`src/rtl/nibble_serial_add.sv`:
```
// Nibble-serial adder: drives an external 4-bit full adder one nibble per cycle, LSB first.
// Define NIBBLE_SERIAL_OVF_EN to add the signed-overflow output ovf.
module nibble_serial_add #(
    parameter int unsigned N_NIB = 4
) (
    input  logic                 clk,
    input  logic                 reset,
    input  logic                 start,
    input  logic [4*N_NIB-1:0]   a,
    input  logic [4*N_NIB-1:0]   b,
    input  logic                 c_in,
    output logic                 busy,
    output logic                 done,
    output logic [4*N_NIB-1:0]   sum,
    output logic                 c_out,
    output logic [3:0]           add_a,
    output logic [3:0]           add_b,
    output logic                 add_cin,
    input  logic [3:0]           add_sum,
    input  logic                 add_cout
`ifdef NIBBLE_SERIAL_OVF_EN
    ,
    output logic                 ovf
`endif
);

    localparam int unsigned W    = 4 * N_NIB;
    localparam int unsigned IdxW = (N_NIB > 1) ? $clog2(N_NIB) : 1;
    localparam logic [IdxW-1:0] LastIdx = IdxW'(N_NIB - 1);

    typedef enum logic [1:0] {
        StIdle,
        StRun,
        StDone
    } state_e;

    state_e          state_q, state_d;
    logic [IdxW-1:0] idx_q, idx_d;
    logic            carry_q, carry_d;
    logic [W-1:0]    a_q, a_d;
    logic [W-1:0]    b_q, b_d;
    logic [W-1:0]    sum_q, sum_d;
    logic            c_out_q, c_out_d;
`ifdef NIBBLE_SERIAL_OVF_EN
    logic            ovf_q, ovf_d;
`endif

    always_comb begin
        state_d = state_q;
        idx_d   = idx_q;
        carry_d = carry_q;
        a_d     = a_q;
        b_d     = b_q;
        sum_d   = sum_q;
        c_out_d = c_out_q;
`ifdef NIBBLE_SERIAL_OVF_EN
        ovf_d   = ovf_q;
`endif
        unique case (state_q)
            StIdle, StDone: begin
                if (start) begin
                    a_d     = a;
                    b_d     = b;
                    carry_d = c_in;
                    idx_d   = '0;
                    state_d = StRun;
                end else begin
                    state_d = StIdle;
                end
            end
            StRun: begin
                sum_d[4*idx_q +: 4] = add_sum;
                carry_d             = add_cout;
                idx_d               = idx_q + 1'b1;
                if (idx_q == LastIdx) begin
                    idx_d   = '0;
                    c_out_d = add_cout;
                    state_d = StDone;
`ifdef NIBBLE_SERIAL_OVF_EN
                    // add_sum[3] is the result MSB since the top nibble is captured last
                    ovf_d = (a_q[W-1] == b_q[W-1]) && (add_sum[3] != a_q[W-1]);
`endif
                end
            end
            default: state_d = StIdle;
        endcase
    end

    always_ff @(posedge clk or posedge reset) begin
        if (reset) begin
            state_q <= StIdle;
            idx_q   <= '0;
            carry_q <= 1'b0;
            a_q     <= '0;
            b_q     <= '0;
            sum_q   <= '0;
            c_out_q <= 1'b0;
`ifdef NIBBLE_SERIAL_OVF_EN
            ovf_q   <= 1'b0;
`endif
        end else begin
            state_q <= state_d;
            idx_q   <= idx_d;
            carry_q <= carry_d;
            a_q     <= a_d;
            b_q     <= b_d;
            sum_q   <= sum_d;
            c_out_q <= c_out_d;
`ifdef NIBBLE_SERIAL_OVF_EN
            ovf_q   <= ovf_d;
`endif
        end
    end

    always_comb begin
        busy    = (state_q == StRun);
        done    = (state_q == StDone);
        sum     = sum_q;
        c_out   = c_out_q;
        add_a   = 4'h0;
        add_b   = 4'h0;
        add_cin = 1'b0;
        if (busy) begin
            add_a   = a_q[4*idx_q +: 4];
            add_b   = b_q[4*idx_q +: 4];
            add_cin = carry_q;
        end
    end

`ifdef NIBBLE_SERIAL_OVF_EN
    assign ovf = ovf_q;
`endif

endmodule

```
`config.mk`:
```
export PLATFORM = ihp-sg13g2
export DESIGN_NAME = nibble_serial_add
export DESIGN_NICKNAME = d
export VERILOG_FILES = /design/src/rtl/nibble_serial_add.sv
export SDC_FILE = /design/constraint.sdc
export NUM_CORES = 1
export LEC_CHECK = 0
export BUFFER_PORTS_ARGS = -buffer_cell sg13g2_buf_2
export CORE_ASPECT_RATIO = 0.75
export CORE_UTILIZATION = 30
export DETAILED_ROUTE_END_ITERATION = 10
export GPL_ROUTABILITY_DRIVEN = 0
export GPL_TIMING_DRIVEN = 0
export PLACE_DENSITY_LB_ADDON = 0.1
export SLEW_MARGIN = 20
export SYNTH_ARGS = -nofsm -noshare
export SYNTH_HDL_FRONTEND = slang
export SYNTH_SLANG_ARGS = --single-unit
```
`constraint.sdc`:
```
create_clock -name clk -period 3.8 [get_ports clk]
set_clock_uncertainty 0.15 [all_clocks]
set_input_delay 0.19 -clock clk [delete_from_list [all_inputs] [get_ports clk]]
set_output_delay 0.19 -clock clk [all_outputs]
set_load 0.05 [all_outputs]
```
* Word-level counts from Yosys, hierarchy flattened *
Index checks and enable logic that the tools add are counted.

storage, ports and cells
  bits in registers = 54
  input bits = 41

cells by class
  eq/ne operators = 5
  reductions and logical operators = 6
  muxes and demuxes = 12
  add/sub/neg operators = 2
  shifts and indexed selects = 4

operators with widths
  cell                       count
  $neg A4 Y34                1
  $shift A4 B34 Y16 const A  1
  $shiftx A4 B34 Y16         1
  $shiftx A16 B5 Y4          2
  $bwmux W16                 1
  $mux W4                    2
  $pmux W2 S2                2
  $mux W2                    3
  $reduce_and A2 Y1          3
  $eq A2 B2 Y1 const B       2
  $mux W1                    3
  $add A2 B1 Y2 const B      1
  $eq A2 B1 Y1 const B       1
  $logic_not A2 Y1           1
  $ne A2 B1 Y1 const B       1
  $ne A2 B2 Y1 const B       1
  $pmux W1 S2                1
  $reduce_bool A2 Y1         1
  $reduce_or A2 Y1           1

* Longest topological paths before layout *
Gate-level depths: netlist of the first run.

  word-level depth = 4
  mapped depth = 5

* Worst setup path after synthesis of the first run *
Ideal clock, no wire load.

  kind = register -> output
  from = register state_q[1]
  to = output add_cin
  path slack = 2547 ps
  data required time = 3460 ps
  path buffers = 1
  arrival = 913 ps
  cell stages (with the launch flop) = 5
  path through = dfrbpq_1 -> nand2b_2 -> inv_4 -> buf_1 -> and2_1

on the way
  longest elaborated chain between the ends = 2

RTL lines
  item                      RTL line  RTL
  start: declaration        37        state_e state_q, state_d;
  start signal: assignment  91        state_q <= StIdle;
  start signal: assignment  102       state_q <= state_d;
  $eq A2 B1 Y1              116       busy = (state_q == StRun);
  net busy                  12        output logic busy,
  $mux W1                   123       if (busy) begin
  end: declaration          18        output logic add_cin,

The timed path passes the listed nets, and every way through them passes these cells.

* Worst setup path after layout of the first run *
  from = register idx_q[0]
  to = output add_b[0]

on the way
  longest elaborated chain between the ends = 2

RTL lines
  item                      RTL line  RTL
  start: declaration        38        logic [IdxW-1:0] idx_q, idx_d;
  start signal: assignment  103       idx_q <= idx_d;
  $shiftx A16 B5 Y4         125       add_b = b_q[4*idx_q +: 4];
  $mux W4                   123
  end: declaration          17        output logic [3:0] add_b,

Every way passes these cells.

==> reports/metrics.cfg, run 1 <==
[floorplan]
core_area_um2 = 13400
rows = 26
die_w_um = 172
ios = 69
initial_utilization_pct = 31.3
dieArea_um2 = 23600
die_h_um = 137
tapCellCount = 0

[synthesis]
synth.top_cells.by_area = dfrbpq_1 63%, mux2_1 21%, mux4_1 7.3%
synth_top_area_share_pct = 63.0
yosysSeqAreaShare_pct = 63.0
yosys.area.top_type = dfrbpq_1
synthDistinctLibCells = 17
synthCells = 150
synth.net_count = 191
ys_ff_latch = 54
syn_area_um2 = 4200
syn_area_per_cell_um2 = 28.0
yosys_warnings = 1

[place]
post-dp-hpwl_um = 6540
place_worst_setup_slack_ns = 2.27
port_buffers = 68
place_area_um2 = 4930

[sta]
timing.final.crit_share_pct = 46.4
fin_tns_setup_ns = 0
rsz0062_at_grt = false
layout_setup_ws_ns = 2.04
min_period_ns = 1.76
slew_headroom_pct = 83.1
holdWs_ns = 0.0433
setup_viol = 0
hold_viol = 0
drv_slew = 0
max_freq_ghz = 0.568
drv_fanout = 0
worstMarginPinSlew_ns = 0.424

[global_routing]
antenna_found_initial = 0
grt_max_degree = 9
grt_overflow = 0
first_global_vias = 1800
grt_pass1_wl_um = 12800
grt_util_all_layers_pct = 5.03

[worst_hold_path]
hp-class = in -> reg
worstHoldStart = start
holdPathEnd = state_q[0]
worstHoldPathCells = 3

[drt]
vias = 1560
routedWlPerCell_um = 30.0
route.metal3.wl_um = 4220
route.metal4.wl_um = 22
antenna_left = 0
viasPerCell = 5.49
routed_wl_um = 8510
drc = 0
drtIter0Drc = 60
firstDrtPassIters = 4
wl_metal2_um = 4270

[cts]
ctsLongestPathBuffers = 2
cts_hold_buf = 36
cts-root-buf = buf_4
clk_pin_slew_ns = 0.05
postCtsSetupRepairBufs = 0
cts_sinks = 54
tritoncts = built
ctsHtreeMaxLevel = 3
ctsResizeCount = 0
insertion_delay_ns = 0.23
cts_buffers = 9

[power]
ir_drop_mv = 2.24
p_seq_share_pct = 50.9
power.internal_w = 0.00171
pwr-share-comb_pct = 40.6
swShare_pct = 29.9
power.density_nw_per_um2 = 429
cellLeakagePower_nw = 522
p_clk_share_pct = 8.5
switching_power_w = 0.000733

[cells_and_area]
drive_gt1_share_pct = 30.3
area_growth_pct = 36.0
nets = 325
fin_area_um2 = 5710
fillerInstances = 802
n_antenna_cell = 0

[setup_path]
reg2reg_to = sum[5]
crit_chain = buf_2 -> buf_1 -> mux4_1 -> and2_1 -> buf_2
path_max_fanout = 8
worstPathArrival_ns = 1.42
crit_slowest_cell = buf_1
worstReg2RegStart = idx_q[1]
end_kind = output port
rr_worst_depth = 4
worstSetupStartpointType = flop
reg2reg_slack_ns = 2.49
critPathKind = reg -> out
path_common_cell = buf_2
cp.required_ns = 3.46
slowest_delay_ns = 0.35

[run_status]
status = complete, no violations

[run]
maxCapViolations = 0

## final cells by class
type	count	area, um^2	share of cell area (%)
flip-flops and latches	54	2650	46.3
multi-input cells	84	1460	25.5
repair buffers	123	1370	24.0
clock buffers	9	131	2.29
plain buffers	9	76.2	1.33
inverters	3	21.8	0.381
clock inverters	2	10.9	0.191
## cell usage in the layout (no fill, tap or decap), types with 3 or more instances in the layout
| cell | synthesis | final |
|---|---|---|
| dlygate4sd3_1 | 0 | 39 |
| buf_1 | 3 | 19 |
| mux2_1 | 49 | 49 |
| mux4_1 | 8 | 8 |
| and2_1 | 11 | 11 |
| nand3_1 | 3 | 3 |
| buf_2 | 6 | 74 |
| dfrbpq_1 | 54 | 54 |
| buf_4 | 0 | 9 |
| inv_1 | 2 | 4 |
## registers in the layout, summed over array words and instances, names as in the netlist
register  flops
a_q          16
carry_q       1
idx_q         2
state_q       2
c_out         1
b_q          16
sum          16
## logic make-up (layout without fill, tap and decap cells)
logic type      Yosys count  count (layout)  synth area share (%)
buf+inv                  12             146                  2.33
compound gates            2               2                 0.432
simple gates             25              25                  5.79
flops                    54              54                  63.0
mux                      57              57                  28.4
## cells in the mapped netlist
library cell and instances:
dfrbpq_1 54, mux2_1 49, and2_1 11, mux4_1 8, buf_2 6, buf_1 3
nand3_1 3, inv_1 2, nand3b_1 2, nor2_1 2, nor2b_1 2, nor3_1 2
o21ai_1 2, inv_4 1, nand2b_1 1, nand2b_2 1, nor3_2 1
## critical path: cells and delay by family, from the launching register on
kind	cells	cell delay, ns
and+or+nand+nor	1	0.09
DFF	1	0.20
buffers and inverters	3	0.58
muxes	1	0.32
## layer usage
| layer | vias to the layer above | GRT usage (%) | part of all wire [%] |
|---|---|---|---|
| Metal4 | 0 | 0 | 0.26 |
| Metal3 | 4 | 9.26 | 50 |
| Metal5 | - | 0 | 0 |
| Metal1 | 863 | - | - |
| Metal2 | 693 | 11.0 | 50 |
## power groups by stage
stage | registers (W) | clock network (W) | logic [W]
final | 0.00125 | 0.000209 | 0.000993
after CTS | 0.00125 | 0.000217 | 0.00101
after detailed placement | 0.00126 | 0 | 0.000978
after floorplan | 0.00138 | 0 | 0.000586
after global placement | 0.00126 | 0 | 0.000962
after global routing | 0.00127 | 0.000236 | 0.00107
## through the flow
step / cells / utilization (%) / total power, W
2_1_floorplan: 150 / - / 0.00197
3_3_place_gp: 218 / 35.9 / 0.00222
3_5_place_dp: 234 / 36.8 / 0.00224
4_1_cts: 281 / 42.3 / 0.00248
5_1_grt: 284 / 42.6 / 0.00257
6_report: 284 / 42.6 / 0.00245
## worst max-delay path by stage
stage          startpoint       end  slack, ns  cells after the start
5_1_grt          idx_q[0]  add_b[0]       1.90                      5
3_3_place_gp        reset    a_q[8]       1.79                      2
6_report         idx_q[0]  add_b[0]       2.04                      5
3_5_place_dp     idx_q[0]  add_b[0]       2.27                      5
2_1_floorplan       reset    a_q[0]       2.31                      1
4_1_cts          idx_q[0]  add_b[0]       1.99                      5
Power figures use the tool's default switching activity.
==> inputs of run 2 (changes only) <==
- clock period: 3.8 -> 1.6 ns (I/O delays scaled with it)
==> run 2 against run 1 <==
Combinational power up 140%. Via count hardly changed. Die area did not move. Global-route usage is essentially flat. Setup slack worse by 1.9 ns. Critical path depth rose by 1. Flip-flop and latch count did not move. Cell count is 0.35% higher. Clock power rose by 140%. Sequential share of layout area decreased by 0.22 points. Largest cell class unchanged. Highest routed layer unchanged.
==> reports/metrics.cfg, run 2 (same netlist as run 1, synthesis figures left out) <==
[drt]
antenna_left = 0  ; unchanged
routedWlPerCell_um = 30.0  ; +0.19%
drtIter0Drc = 48  ; -20%
vias = 1559  ; -0.064%
viasPerCell = 5.47  ; -0.41%
drc = 0  ; unchanged
firstDrtPassIters = 4  ; unchanged
routed_wl_um = 8560  ; +0.54%

[floorplan]
die_h_um = 137  ; unchanged
ios = 69  ; unchanged
die_w_um = 172  ; unchanged
rows = 26  ; unchanged
core_area_um2 = 13400  ; unchanged
initial_utilization_pct = 31.3  ; unchanged
dieArea_um2 = 23600  ; unchanged
tapCellCount = 0  ; unchanged

[setup_path]
worstReg2RegStart = state_q[0]
end_kind = output port
reg2reg_to = a_q[15]
reg2reg_slack_ns = 0.33  ; -2.16 ns
critPathKind = reg -> out
crit_path_end = add_b[0]
worstSetupStartpointType = flop
cp.required_ns = 1.37  ; -2.09 ns
setup.worst_path.start = state_q[0]
path_max_fanout = 8  ; unchanged
worstPathArrival_ns = 1.21  ; -0.21 ns
rr_worst_depth = 5  ; +1

[power]
power.internal_w = 0.00408  ; +140%
p_seq_share_pct = 50.8  ; about the same
fin_total_pwr_w = 0.00582  ; +140%
switching_power_w = 0.00174  ; +140%
pwr-share-comb_pct = 40.7  ; about the same
cellLeakagePower_nw = 521  ; -0.15%
p_clk_share_pct = 8.5  ; about the same
power.density_nw_per_um2 = 1020  ; +140%
ir_drop_mv = 5.34  ; +140%
swShare_pct = 30.0  ; about the same

[cts]
clk_pin_slew_ns = 0.05  ; about the same
ctsLongestPathBuffers = 2  ; unchanged
cts_buffers = 9  ; unchanged
ctsHtreeMaxLevel = 3  ; unchanged
postCtsSetupRepairBufs = 0  ; unchanged
insertion_delay_ns = 0.23  ; about the same
tritoncts = built
cts-root-buf = buf_4
cts_sinks = 54  ; unchanged

[sta]
timing.final.crit_share_pct = 89.8
setup_viol = 0  ; unchanged
worstMarginPinSlew_ns = 0.297  ; -0.127 ns
min_period_ns = 1.44
drv_fanout = 0  ; unchanged
fin_tns_setup_ns = 0  ; unchanged
hold_viol = 0  ; unchanged
slew_headroom_pct = 88.2  ; +5.1 points
max_freq_ghz = 0.696
layout_setup_ws_ns = 0.164  ; -1.87 ns
drv_slew = 0  ; unchanged
rsz0062_at_grt = false

[cells_and_area]
final_cell_mix = 76 x buf_2, 54 x dfrbpq_1, 49 x mux2_1
final_common_cell = buf_2
fin_area_um2 = 5740  ; +0.48%
final_core_util_pct = 42.8  ; +0.20 points
drive_gt1_share_pct = 31.2  ; +0.95 points
area_growth_pct = 36.6
n_antenna_cell = 0  ; unchanged
nets = 326  ; +0.31%

[global_routing]
grt_max_degree = 9  ; unchanged
grt_overflow = 0  ; unchanged
grt_util_all_layers_pct = 5.08  ; +0.046 points
grt_pass1_wl_um = 12900  ; +1.2%
antenna_found_initial = 0  ; unchanged
first_global_vias = 1818  ; +1.0%

[run]
maxCapViolations = 0  ; unchanged

[place]
place_worst_setup_slack_ns = 0.179  ; -2.09 ns
place_area_um2 = 4930  ; unchanged
post-dp-hpwl_um = 6540  ; unchanged
port_buffers = 68  ; unchanged

[run_status]
status = complete, no violations

[worst_hold_path]
hp-class = reg -> reg

run 2: metal layers:
metal / vias to the layer above / routed length (um) / GRT usage [%]
Metal1: 864 / - / -
Metal2: 693 / 4310 / 11.1
Metal3: 2 / 4230 / 9.32
Metal4: 0 / 19 / 0
Metal5: - / 0 / 0
run 2: how the worst min path moves through the flow:
| stage | end | cells after the start | from | slack, ns |
|---|---|---|---|---|
| after floorplan | carry_q | 2 | c_in | 0.05 |
| after global placement | b_q[1] | 2 | b[1] | 0.12 |
| after detailed placement | b_q[10] | 2 | b[10] | 0.12 |
| after CTS | a_q[15] | 1 | a_q[15] | 0.17 |
| after global routing | sum[1] | 1 | sum[1] | 0.18 |
| final | b_q[10] | 1 | b_q[10] | 0.17 |
run 2: worst max-delay path, stage by stage (launching register included):
cell	delay, ns
dfrbpq_1	0.22
nand2b_2	0.16
inv_4	0.06
buf_1	0.11
buf_2	0.15
and2_1	0.12
buf_2	0.15
run 2: power groups by stage:
stage / Sequential (W) / Clock, W / Combinational, W
4_1_cts: 0.00296 / 0.000516 / 0.00241
6_report: 0.00296 / 0.000495 / 0.00237
2_1_floorplan: 0.00328 / 0 / 0.00139
3_5_place_dp: 0.00299 / 0 / 0.00232
3_3_place_gp: 0.00299 / 0 / 0.00228
5_1_grt: 0.00301 / 0.000564 / 0.00255
run 2: timing repair:
item | 4_1_cts | 5_1_grt
gates resized for setup | 1 | 3
pin swaps | 0 | 0
setup endpoints to repair | 8 | 8
hold buffers | 40 | 0
endpoints found under the hold margin | 51 | 0
run 2: per-stage QoR:
stage | hold slack, ns | instances
finish | 0.170 | 285
global route | 0.183 | 285
CTS | 0.175 | 285
detailed placement | 0.119 | 234
global placement | 0.119 | 218
floorplan | 0.0537 | 150
run 2: layout make-up:
type / count / area, um^2
Multi-Input combinational cell: 84 / 1460
Sequential cell: 54 / 2650
Inverter: 3 / 21.8
Fill cell: 800 / 7660
Clock buffer: 9 / 131
Timing Repair Buffer: 124 / 1400
Buffer: 9 / 76.2
Clock inverter: 2 / 10.9
==> inputs of run 3 (changes only) <==
- CORE_UTILIZATION: 30 -> 47
==> run 3 against run 2 <==
Cell count shrank 0.35%. Wire length is 1.1% lower. Register-to-register slack got worse by 0.07 ns. Critical path depth is 1 lower. Non-clock buffer count decreased by 1. Utilization rose by 24 points. Sequential share of layout area rose by 0.19 points. Via count up 2.1%. Count of clock-buffer cells in the layout is the same. Critical endpoint is now add_a[2].
==> reports/metrics.cfg, run 3 (same netlist as run 1, synthesis figures left out) <==
[run_status]
status = complete, no violations

[cts]
insertion_delay_ns = 0.24  ; about the same
cts-root-buf = buf_4
clk_pin_slew_ns = 0.05  ; about the same
cts_sinks = 54  ; unchanged
postCtsSetupRepairBufs = 0  ; unchanged
cts_buffers = 9  ; unchanged
ctsHtreeMaxLevel = 3  ; unchanged
tritoncts = built
ctsLongestPathBuffers = 2  ; unchanged

[global_routing]
grt_overflow = 0  ; unchanged
antenna_found_initial = 0  ; unchanged
grt_max_degree = 9  ; unchanged
grt_pass1_wl_um = 13000  ; +0.78%
first_global_vias = 1834  ; +0.88%
grt_util_all_layers_pct = 7.04  ; +2.0 points

[sta]
slew_headroom_pct = 87.4  ; -0.78 points
worstMarginPinSlew_ns = 0.316  ; +0.0195 ns
drv_fanout = 0  ; unchanged
hold_viol = 0  ; unchanged
max_freq_ghz = 0.673  ; -3.3%
rsz0062_at_grt = false
drv_slew = 0  ; unchanged
timing.final.crit_share_pct = 92.8  ; +3.1 points
setup_viol = 0  ; unchanged
min_period_ns = 1.49  ; +0.0495 ns

[drt]
drc = 0  ; unchanged
routed_wl_um = 8460  ; -1.1%
wl_metal2_um = 4850  ; +12%
firstDrtPassIters = 4  ; unchanged
drtIter0Drc = 84  ; +75%
routedWlPerCell_um = 29.8  ; -0.75%
antenna_left = 0  ; unchanged
route.metal4.wl_um = 48  ; +150%
viasPerCell = 5.60  ; +2.4%
highest_layer = Metal4
vias = 1591  ; +2.1%
route.metal3.wl_um = 3570  ; -16%

[worst_hold_path]
holdPathEnd = b_q[9]
hp-class = reg -> reg
worstHoldStart = b_q[9]
worstHoldPathCells = 1  ; unchanged

[power]
pwr-share-comb_pct = 40.5  ; -0.2 points
cellLeakagePower_nw = 231  ; -56%
power.internal_w = 0.00406  ; -0.51%
swShare_pct = 30.4  ; +0.40 points
switching_power_w = 0.00177  ; +1.4%
fin_total_pwr_w = 0.00583  ; about the same
ir_drop_mv = 6.45  ; +21%
power.density_nw_per_um2 = 1020  ; +0.47%
p_clk_share_pct = 8.5  ; about the same
p_seq_share_pct = 51.0  ; +0.2 points

[setup_path]
critPathKind = reg -> out
end_kind = output port
reg2reg_to = sum[6]
cp.required_ns = 1.37  ; about the same
worstSetupStartpointType = flop
path_max_fanout = 8  ; unchanged
worstReg2RegStart = idx_q[1]
worstPathArrival_ns = 1.26  ; +0.05 ns
reg2reg_slack_ns = 0.26  ; -0.07 ns
rr_worst_depth = 4  ; -1

[floorplan]
initial_utilization_pct = 48.8  ; +17 points
core_area_um2 = 8610  ; -36%
dieArea_um2 = 16800  ; -29%
ios = 69  ; unchanged
rows = 21  ; -19%
die_h_um = 117  ; -15%
tapCellCount = 0  ; unchanged
die_w_um = 144  ; -16%

[cells_and_area]
fillerInstances = 386  ; -52%
fin_cells = 284  ; -0.35%
area_growth_pct = 36.1
final_cell_mix = 76 x buf_2, 54 x dfrbpq_1, 49 x mux2_1
n_antenna_cell = 0  ; unchanged
nets = 325  ; -0.31%
final_common_cell = buf_2
final_core_util_pct = 66.4  ; +24 points
drive_gt1_share_pct = 31.0  ; -0.24 points

[place]
post-dp-hpwl_um = 6300  ; -3.6%
port_buffers = 68  ; unchanged
dp.cells = 234  ; unchanged

[run]
maxCapViolations = 0  ; unchanged

## run 3: cell count changes in the layout (fill, tap and decap cells not counted)
cell,previous run,this run
buf_1,16,17
dlygate4sd3_1,40,39
buf_4,10,9
## run 3: worst max-delay path: stages, from the launching register on
cell and delay [ns]:
dfrbpq_1 0.20, buf_2 0.09, buf_2 0.22, mux4_1 0.28
and2_1 0.08, buf_2 0.13
## run 3: final cells by class
type	count	area, um^2	area share, %
clock buffers	9	131	2.29
inverters	3	21.8	0.381
flip-flops and latches	54	2650	46.3
plain buffers	9	76.2	1.33
multi-input cells	84	1460	25.5
repair buffers	123	1370	24.0
clock inverters	2	10.9	0.191
## run 3: timing repair
action / CTS / global route
endpoints found under the setup margin: 8 / 2
hold endpoints to repair: 51 / 0
gates resized for setup: 1 / 1
pin swaps: 0 / 0
hold buffers: 39 / 0
## run 3: how the worst max path moves through the flow
| stage | slack [ns] | endpoint | start | depth (start not counted) |
|---|---|---|---|---|
| final | 0.11 | add_a[2] | idx_q[0] | 5 |
| after global routing | 0.03 | add_a[2] | idx_q[0] | 5 |
| after CTS | 0.10 | add_b[2] | idx_q[0] | 5 |
| after detailed placement | 0.19 | add_b[2] | idx_q[0] | 5 |
| after global placement | -0.12 | a_q[13] | reset | 2 |
| after floorplan | 0.22 | a_q[0] | reset | 1 |
## run 3: routing by layer
| metal | up-vias | GRT usage, % |
|---|---|---|
| Metal2 | 719 | 18.7 |
| Metal5 | - | 0 |
| Metal3 | 14 | 10.5 |
| Metal1 | 858 | - |
| Metal4 | 0 | 0 |
## run 3: power by group through the flow
stage                     clock network, W  logic (W)  registers, W
final                             0.000494    0.00236       0.00297
after global routing              0.000547    0.00252       0.00302
after CTS                         0.000497    0.00239       0.00298
after detailed placement                 0    0.00232       0.00300
after global placement                   0    0.00224       0.00297
after floorplan                          0    0.00139       0.00328
## run 3: per-stage QoR
stage	TNS (ns)	instance area [um^2]	hold WS, ns	setup slack (ns)
after floorplan	0	4200	0.0537	0.216
after global placement	-5.81	4820	0.119	-0.122
after detailed placement	0	4930	0.121	0.186
after CTS	0	5710	0.174	0.102
after global routing	0	5710	0.181	0.0311
final	0	5710	0.171	0.114
